[config.mk]
export PLATFORM = ihp-sg13g2
export DESIGN_NAME = example_adder_pipe
export DESIGN_NICKNAME = d
export VERILOG_FILES = /design/src/rtl/example_adder_pipe.sv
export SDC_FILE = /design/constraint.sdc
export NUM_CORES = 1
export LEC_CHECK = 0
export ABC_CLOCK_PERIOD_IN_PS = 3800
export BUFFER_PORTS_ARGS = -buffer_cell sg13g2_buf_2
export CORE_MARGIN = 24
export CORE_UTILIZATION = 54
export DETAILED_ROUTE_END_ITERATION = 16
export PLACE_DENSITY = 0.76
export SETUP_SLACK_MARGIN = 0.1
export SLEW_MARGIN = 20
export SYNTH_ARGS = -nofsm -noshare
export SYNTH_HDL_FRONTEND = slang
export SYNTH_SLANG_ARGS = --single-unit
[constraint.sdc]
create_clock -name clk -period 3.8 [get_ports clk]
set_clock_uncertainty 0.05 [all_clocks]
set_input_delay 0.38 -clock clk [delete_from_list [all_inputs] [get_ports clk]]
set_output_delay 0.38 -clock clk [all_outputs]
set_load 0.02 [all_outputs]
[src/rtl/example_adder_pipe.sv]
// Pipelined add/sub/accumulate engine over WIDTH-bit operands with carry/borrow and signed-overflow flags.
// Latency STAGES cycles when unstalled, 1 beat/cycle; EXAMPLE_ADDER_SAT_EN adds unsigned saturation.
// Global stall: the whole pipe advances only when the output slot is empty or being consumed; in_ready mirrors that.
module example_adder_pipe #(
    parameter int WIDTH  = 8,
    parameter int STAGES = 2
) (
    input  logic             clk,
    input  logic             rst,
    input  logic             in_valid,
    output logic             in_ready,
    input  logic [1:0]       mode,
    input  logic [WIDTH-1:0] a_in,
    input  logic [WIDTH-1:0] b_in,
    output logic             out_valid,
    input  logic             out_ready,
    output logic [WIDTH-1:0] sum_out,
    output logic             carry_out,
    output logic             ovf_out
);

    localparam int MSB = WIDTH - 1;

    localparam logic [1:0] MODE_ADD  = 2'b00;
    localparam logic [1:0] MODE_SUB  = 2'b01;
    localparam logic [1:0] MODE_ACC  = 2'b10;
    localparam logic [1:0] MODE_LOAD = 2'b11;

    typedef struct packed {
        logic             vld;
        logic [WIDTH-1:0] sum;
        logic             carry;
        logic             ovf;
    } stage_t;

    stage_t           pipe [STAGES];
    logic [WIDTH-1:0] acc;

    logic             advance;
    logic             accept;
    logic [WIDTH-1:0] opb;
    logic [WIDTH:0]   wide;
    logic [WIDTH-1:0] res_sum;
    logic             res_carry;
    logic             res_ovf;

    assign advance  = !pipe[STAGES-1].vld | out_ready;
    assign in_ready = advance;
    assign accept   = in_valid & advance;

    // Accumulate mode reuses the adder with the accumulator standing in for B.
    always_comb begin
        opb       = mode[1] ? acc : b_in;
        wide      = '0;
        res_sum   = '0;
        res_carry = 1'b0;
        res_ovf   = 1'b0;
        case (mode)
            MODE_ADD, MODE_ACC: begin
                wide      = {1'b0, a_in} + {1'b0, opb};
                res_carry = wide[WIDTH];
                res_ovf   = (a_in[MSB] == opb[MSB]) & (wide[MSB] != a_in[MSB]);
                res_sum   = wide[MSB:0];
`ifdef EXAMPLE_ADDER_SAT_EN
                if (res_carry) begin
                    res_sum = '1;
                end
`endif
            end
            MODE_SUB: begin
                // Bit WIDTH of the zero-extended difference is exactly the unsigned borrow.
                wide      = {1'b0, a_in} - {1'b0, b_in};
                res_carry = wide[WIDTH];
                res_ovf   = (a_in[MSB] != b_in[MSB]) & (wide[MSB] != a_in[MSB]);
                res_sum   = wide[MSB:0];
`ifdef EXAMPLE_ADDER_SAT_EN
                if (res_carry) begin
                    res_sum = '0;
                end
`endif
            end
            MODE_LOAD: begin
                res_sum = a_in;
            end
            default: begin
                res_sum = a_in;
            end
        endcase
    end

    // The accumulator commits on the same edge as stage 1, so back-to-back acc beats chain directly.
    always_ff @(posedge clk) begin
        if (!rst) begin
            pipe[0] <= '0;
            acc     <= '0;
        end else if (advance) begin
            pipe[0].vld   <= in_valid;
            pipe[0].sum   <= res_sum;
            pipe[0].carry <= res_carry;
            pipe[0].ovf   <= res_ovf;
            if (accept && mode[1]) begin
                acc <= res_sum;
            end
        end
    end

    for (genvar g = 1; g < STAGES; g++) begin : g_delay
        always_ff @(posedge clk) begin
            if (!rst) begin
                pipe[g] <= '0;
            end else if (advance) begin
                pipe[g] <= pipe[g-1];
            end
        end
    end

    assign out_valid = pipe[STAGES-1].vld;
    assign sum_out   = pipe[STAGES-1].sum;
    assign carry_out = pipe[STAGES-1].carry;
    assign ovf_out   = pipe[STAGES-1].ovf;

endmodule
==> impl_metrics.json, run 1 <==
{
  "dieArea_mm2": 0.0175,
  "synth_warnings": 1,
  "min_path_type": "reg -> reg",
  "critPathLaunch": "mode[1]",
  "hold_viol": 0,
  "synth_cell_type_count": 32,
  "grt_max_degree": 9,
  "antenna_found_initial": 0,
  "run_status": "finished clean",
  "switchingPower_mw": 0.156,
  "ctsResizeCount": 0,
  "io-pin-count": 34,
  "synth_top_area_frac": 0.385,
  "switching_share": 0.207,
  "drt-total-wl_mm": 7.18,
  "multi_input_area_mm2": 0.00210,
  "cts_setup_buffers": 0,
  "cts_sinks": 30,
  "drt_iter0_drc": 136,
  "syn2layout_area_growth_pct": 16.1,
  "wl_metal2_mm": 3.98,
  "seq_power_share": 0.619,
  "dp.cells": 349,
  "placementRows": 21,
  "ys_seq_elements": 30,
  "cts_root_buf": "buf_4",
  "initial_core_util": 0.573,
  "ant_nets": 0,
  "worst-setup-path-type": "in -> reg",
  "nFillCells": 382,
  "rsz0062_at_grt": "no",
  "comb_power_share": 0.171,
  "p_per_area_mw_per_mm2": 170,
  "synth_commonest_cells": "nand2_1 (54), a21oi_1 (31), dfrbpq_1 (30)",
  "stdcell_count": 360,
  "io_buffers": 33,
  "drtPass1Iterations": 4,
  "period_needed_ns": 2.17,
  "critPathMaxFanout": 8,
  "antenna_cells": 0,
  "synthTopCellsByArea": "dfrbpq_1 (38%), nand2_1 (10%), a21oi_1 (7.4%), o21ai_1 (5.5%), xnor2_1 (4.9%)",
  "grt_pass1_vias": 2001,
  "grtUsageTotal": 0.0573,
  "via_count": 2008,
  "ys.flop_type": "dfrbpq_1",
  "drv_fanout": 0,
  "p_int_mw": 0.599,
  "setup_viol": 0,
  "drv_slew": 0,
  "place_congestion": 0.488,
  "hold_path.startpoint": "pipe[1][3]$_SDFFCE_PN0P_",
  "maxCapViolations": 0,
  "max_freq_ghz": 0.461,
  "worst_slack_ns": 1.63,
  "final_nets": 382,
  "drive_gt1_frac": 0.122,
  "cp-start-kind": "primary input",
  "syn_area_mm2": 0.00382,
  "synthCells": 283,
  "preCtsSetupSlack_ns": 1.46,
  "cts_buffer_depth": 2,
  "overflow": 0,
  "r2r-start": "acc[0]$_SDFFE_PN0P_",
  "dr_wl_metal4_um": 212,
  "cp.arrival_ns": 2.21,
  "clockPowerShare": 0.210,
  "timing.final.crit_share": 0.571,
  "power.leakage_nw": 154,
  "drc_errors": 0,
  "maxSlewHeadroom": 0.875,
  "core-area_mm2": 0.00667,
  "metal3_length_mm": 2.99,
  "holdBufCountCts": 0,
  "die_y_um": 132,
  "path_clk_slew_ns": 0.04,
  "rrSetupSlack_ns": 1.89,
  "yosysMostFrequentCell": "nand2_1",
  "yosysSeqAreaShare": 0.385,
  "die_w_um": 132,
  "seq_area_mm2": 0.00147,
  "synth.avg_cell_area_um2": 13.5,
  "end_kind": "flip-flop",
  "clk_latency_ns": 0.21,
  "vias_per_cell": 5.58,
  "ir_drop_mv": 1.63,
  "crit_required_ns": 3.84,
  "tritoncts": "done",
  "htree_levels": 3,
  "place_hpwl_mm": 5.96,
  "synth_largest_area_cell": "dfrbpq_1",
  "grt_pass1_wl_mm": 11.6,
  "wl_per_cell_um": 20.0,
  "taps": 0,
  "cts_made_buffers": 9,
  "max_slew.worst_pin.slew_ns": 0.313,
  "fin_tns_setup_ns": 0
}
==> power groups by stage <==
stage                     Sequential, mW  Clock [mW]  Combinational, mW
final                              0.468       0.159              0.129
after global routing               0.470       0.176              0.146
after CTS                          0.468       0.163              0.129
after detailed placement           0.472           0              0.129
after global placement             0.472           0              0.126
after floorplan                    0.474           0             0.0888
==> per-layer routing <==
metal / vias to the layer above / track usage / share of wire
Metal5: - / 0 / 0
Metal2: 852 / 0.150 / 0.55
Metal3: 45 / 0.0867 / 0.42
Metal4: 0 / 0 / 0.030
Metal1: 1111 / - / -
==> worst max-delay path: stages <==
cell and delay, ns:
buf_2 0.06, buf_1 0.13, buf_1 0.18, o21ai_1 0.20, o21ai_1 0.14, nand4_1 0.16
a221oi_1 0.27, o21ai_1 0.21, and2_1 0.13, a22oi_1 0.13, a21o_1 0.14, nand3_1 0.07
==> layout by cell type (no fill, tap or decap), types with 2 or more instances in the layout <==
| cell type | instances |
|---|---|
| nand2_1 | 54 |
| buf_2 | 33 |
| a21oi_1 | 31 |
| dfrbpq_1 | 30 |
| tiehi | 30 |
| o21ai_1 | 23 |
| nor2_1 | 23 |
| inv_1 | 17 |
| buf_1 | 17 |
| xnor2_1 | 13 |
| nand3_1 | 13 |
| buf_4 | 9 |
| and2_1 | 8 |
| nand2b_1 | 7 |
| a22oi_1 | 7 |
| nor2b_1 | 6 |
| a221oi_1 | 5 |
| nand4_1 | 5 |
| xor2_1 | 5 |
| nand3b_1 | 5 |
| or2_1 | 4 |
| nor3_1 | 4 |
| a21o_1 | 3 |
| nor4_1 | 2 |
==> area by class of cell <==
cell class	count	share of cell area
clock buffers	9	0.0294
flip-flops and latches	30	0.331
inverters	15	0.0184
multi-input cells	224	0.474
tie cells	30	0.0491
repair buffers	50	0.0953
clock inverters	2	0.00245
==> sequential cells by signal (all words and copies together) (netlist names) <==
register	flops
pipe	22
acc	8
==> cell families after synthesis <==
logic type	after synthesis	share of synthesized area
buffers and inverters	28	0.0632
XOR/XNOR	18	0.0684
AO/OA/AOI/OAI	69	0.177
AND/OR/NAND/NOR	136	0.300
multiplexers	1	0.00475
flip-flops	30	0.385
other	1	0.00190
==> stage by stage <==
step                      total power [mW]  instance area [µm²]   util  hold WS (ns)
after floorplan                      0.563                 4030      -         0.223
after global placement               0.598                 4290  0.644         0.234
after detailed placement             0.601                 4290  0.644         0.238
after CTS                            0.760                 4440  0.665         0.248
after global routing                 0.791                 4440  0.665         0.267
final                                0.756                 4440  0.665         0.243
==> worst paths after layout <==
check / endpoint / cells past startpoint
setup reg to reg: pipe[0][9]$_SDFFCE_PN0P_ / 10
hold / removal: pipe[1][3]$_SDFFCE_PN0P_ / 2
setup / recovery: pipe[0][8]$_SDFFCE_PN0P_ / 12
hold reg to reg: pipe[1][3]$_SDFFCE_PN0P_ / 2
(Power assumes the default switching activity.)
==> inputs of run 2 (changes only) <==
--- a/config.mk
+++ b/config.mk
@@ -5,7 +5,8 @@
 export SDC_FILE = /design/constraint.sdc
 export NUM_CORES = 1
 export LEC_CHECK = 0
-export ABC_CLOCK_PERIOD_IN_PS = 3800
+export ABC_AREA = 1
+export ABC_CLOCK_PERIOD_IN_PS = 2230
 export BUFFER_PORTS_ARGS = -buffer_cell sg13g2_buf_2
 export CORE_MARGIN = 24
 export CORE_UTILIZATION = 54
==> constraint.sdc (replaced) <==
create_clock -name clk -period 2.23 [get_ports clk]
set_clock_uncertainty 0.05 [all_clocks]
set_input_delay 0.223 -clock clk [delete_from_list [all_inputs] [get_ports clk]]
set_output_delay 0.223 -clock clk [all_outputs]
set_load 0.02 [all_outputs]
==> impl_metrics.json, run 2 <==
{
  "run_status": "finished clean",
  "grt_pass1_wl_mm": 10.7,
  "synth.avg_cell_area_um2": 12.6,
  "place_hpwl_mm": 5.57,
  "max_slew.worst_pin.slew_ns": 0.224,
  "initial_core_util": 0.583,
  "fin_tns_setup_ns": 0,
  "maxCapViolations": 0,
  "antenna_found_initial": 0,
  "cts_made_buffers": 9,
  "rsz0062_at_grt": "no",
  "drt_iter0_drc": 91,
  "drv_slew": 0,
  "yosysSeqAreaShare": 0.414,
  "synth_comb_area_leader": "simple AND/OR/NAND/NOR gates",
  "ctsResizeCount": 0,
  "cp-start-kind": "primary input",
  "clockPowerShare": 0.218,
  "switchingPower_mw": 0.257,
  "whs_path_depth": 3,
  "drv_fanout": 0,
  "drc_errors": 0,
  "reg_top3": "pipe (22), acc (8)",
  "vias_per_cell": 5.17,
  "place_congestion": 0.461,
  "r2r-start": "acc[1]$_SDFFE_PN0P_",
  "period_needed_ns": 1.56,
  "ir_drop_mv": 6.90,
  "clk_latency_ns": 0.21,
  "cp.arrival_ns": 1.61,
  "worst-setup-path-type": "in -> reg",
  "htree_levels": 3,
  "seq_power_share": 0.628,
  "final_cell_mix": "nand2_1 (68), inv_1 (38), o21ai_1 (38)",
  "max_freq_ghz": 0.639,
  "final_common_cell": "nand2_1",
  "dieArea_mm2": 0.0167,
  "p_int_mw": 1.00,
  "synth_warnings": 1,
  "path_clk_slew_ns": 0.04,
  "overflow": 0,
  "grtUsageTotal": 0.0565,
  "hold_viol": 0,
  "cp_top_family": "simple AND/OR/NAND/NOR gates",
  "tritoncts": "done",
  "synth_commonest_cells": "nand2_1 (68), o21ai_1 (38), inv_1 (36)",
  "taps": 0,
  "synthTopCellsByArea": "dfrbpq_1 (41%), nand2_1 (14%), o21ai_1 (9.7%), inv_1 (5.5%), nor2_1 (5.5%)",
  "die_w_um": 129,
  "cts_root_buf": "buf_4",
  "crit_cells": 14,
  "crit_chain": "buf_2 > buf_1 > o21ai_1 > xor2_1 > nand3_1 > nand3_1 > nand3_1 > nand2_2 > nand2_2 > nand2_2 > nand2b_2 > nor2b_1 > nor3_2 > nor2b_2",
  "dr_wl_metal4_um": 115,
  "critPathMaxFanout": 8,
  "top_register": "pipe",
  "synth_compound_area_frac": 0.161,
  "largest_reg_flops": 22,
  "cts_buffer_depth": 2,
  "setup_viol": 0,
  "end_kind": "flip-flop",
  "p_per_area_mw_per_mm2": 300,
  "core-area_mm2": 0.00610,
  "synthCells": 281,
  "die_y_um": 129,
  "path_buf_inv": 2,
  "ys.flop_type": "dfrbpq_1",
  "min_to": "pipe[0][10]$_DFFE_PP_",
  "drt-total-wl_mm": 6.52,
  "antenna_cells": 0,
  "io_buffers": 33,
  "switching_share": 0.204,
  "power.leakage_nw": 134,
  "maxSlewHeadroom": 0.911,
  "cts_sinks": 30,
  "synth_largest_area_cell": "dfrbpq_1",
  "grt_max_degree": 9,
  "cts_setup_buffers": 0,
  "drive_gt1_frac": 0.155,
  "synth_top_area_frac": 0.414,
  "metal3_length_mm": 2.63,
  "synth.area.mux_share": 0,
  "wl_metal2_mm": 3.78,
  "min_path_type": "in -> reg",
  "wl_per_cell_um": 18.4,
  "finalCoreUtilization": 0.688,
  "hold_path.startpoint": "in_valid",
  "timing.final.crit_share": 0.701,
  "syn_area_mm2": 0.00355,
  "synth-simple-area-share": 0.315,
  "slowest_delay_ns": 0.18,
  "placementRows": 20,
  "crit_required_ns": 2.28,
  "grt_pass1_vias": 1834,
  "holdBufCountCts": 0,
  "comb_power_share": 0.154,
  "nFillCells": 340,
  "ant_nets": 0,
  "via_count": 1836,
  "rrSetupSlack_ns": 0.73,
  "synth_xor_area_frac": 0.0327,
  "ys_seq_elements": 30,
  "final_nets": 377,
  "synth_cell_type_count": 24,
  "worstReg2RegEnd": "pipe[0][8]$_SDFFCE_PN0P_",
  "syn2layout_area_growth_pct": 18.1,
  "yosysMostFrequentCell": "nand2_1",
  "io-pin-count": 34,
  "r2r_cells": 13,
  "crit_slowest_cell": "nand3_1",
  "drtPass1Iterations": 4
}
==> run 2: cell types whose count changed in the layout (fill, tap and decap cells not counted), moves of 6 or more <==
| cell | change |
|---|---|
| inv_1 | +21 |
| o21ai_1 | +15 |
| nand2_1 | +14 |
| a21oi_1 | -13 |
| buf_1 | -9 |
| and2_1 | -8 |
| xnor2_1 | -7 |
| nand2_2 | +6 |
==> run 2: layout make-up <==
class                           count  area [µm²]  area share
Inverter                           37         203      0.0484
Sequential cell                    30        1470       0.350
Clock buffer                        9         131      0.0311
Clock inverter                      2        10.9     0.00260
Multi-Input combinational cell    206        1810       0.430
Timing Repair Buffer               41         357      0.0852
Tie cell                           30         218      0.0519
==> run 2: power groups by stage <==
| stage | combinational, mW | clock, mW | sequential, mW |
|---|---|---|---|
| detailed placement | 0.194 | 0 | 0.798 |
| finish | 0.194 | 0.275 | 0.790 |
| CTS | 0.194 | 0.281 | 0.790 |
| global placement | 0.189 | 0 | 0.796 |
| global route | 0.222 | 0.300 | 0.793 |
| floorplan | 0.131 | 0 | 0.801 |
==> run 2: logic make-up after synthesis <==
group	after synthesis
flip-flops	30
other	1
buffers and inverters	44
XOR/XNOR	8
AND/OR/NAND/NOR	137
AO/OA/AOI/OAI	61
==> run 2: worst reg2reg max path: stages (launching register included) <==
cell	delay (ns)
dfrbpq_1	0.18
nand2_1	0.05
nand3_1	0.14
a21oi_2	0.14
nand2_2	0.07
nand3_1	0.09
nand3_1	0.11
nand3_1	0.08
nand2_2	0.06
nand2_2	0.06
nand2_1	0.06
o21ai_1	0.13
nand2_1	0.09
o21ai_1	0.05
==> run 2: metrics by stage <==
step                power [mW]  instances  setup slack, ns  hold WS (ns)  instance area (µm²)
finish                    1.26        355            0.666         0.151                 4190
global route              1.31        355            0.508         0.145                 4190
CTS                       1.27        355            0.673         0.144                 4190
detailed placement       0.991        344            0.449         0.232                 4050
global placement         0.985        344            0.556         0.229                 4050
floorplan                0.932        310            0.804         0.218                 3760
==> run 2: how the worst max path moves through the flow <==
stage	start	end	slack [ns]
floorplan	mode[1]	acc[7]$_SDFFE_PN0P_	0.80
global placement	mode[1]	acc[7]$_SDFFE_PN0P_	0.56
detailed placement	mode[1]	acc[7]$_SDFFE_PN0P_	0.45
CTS	mode[1]	acc[7]$_SDFFE_PN0P_	0.67
global route	mode[1]	acc[7]$_SDFFE_PN0P_	0.51
finish	mode[1]	acc[7]$_SDFFE_PN0P_	0.67
==> run 2: layer usage <==
metal / vias to the layer above / share of wire / GRT usage
Metal4: 0 / 0.018 / 0
Metal2: 771 / 0.58 / 0.148
Metal3: 24 / 0.40 / 0.0851
Metal1: 1041 / - / -
Metal5: - / 0 / 0
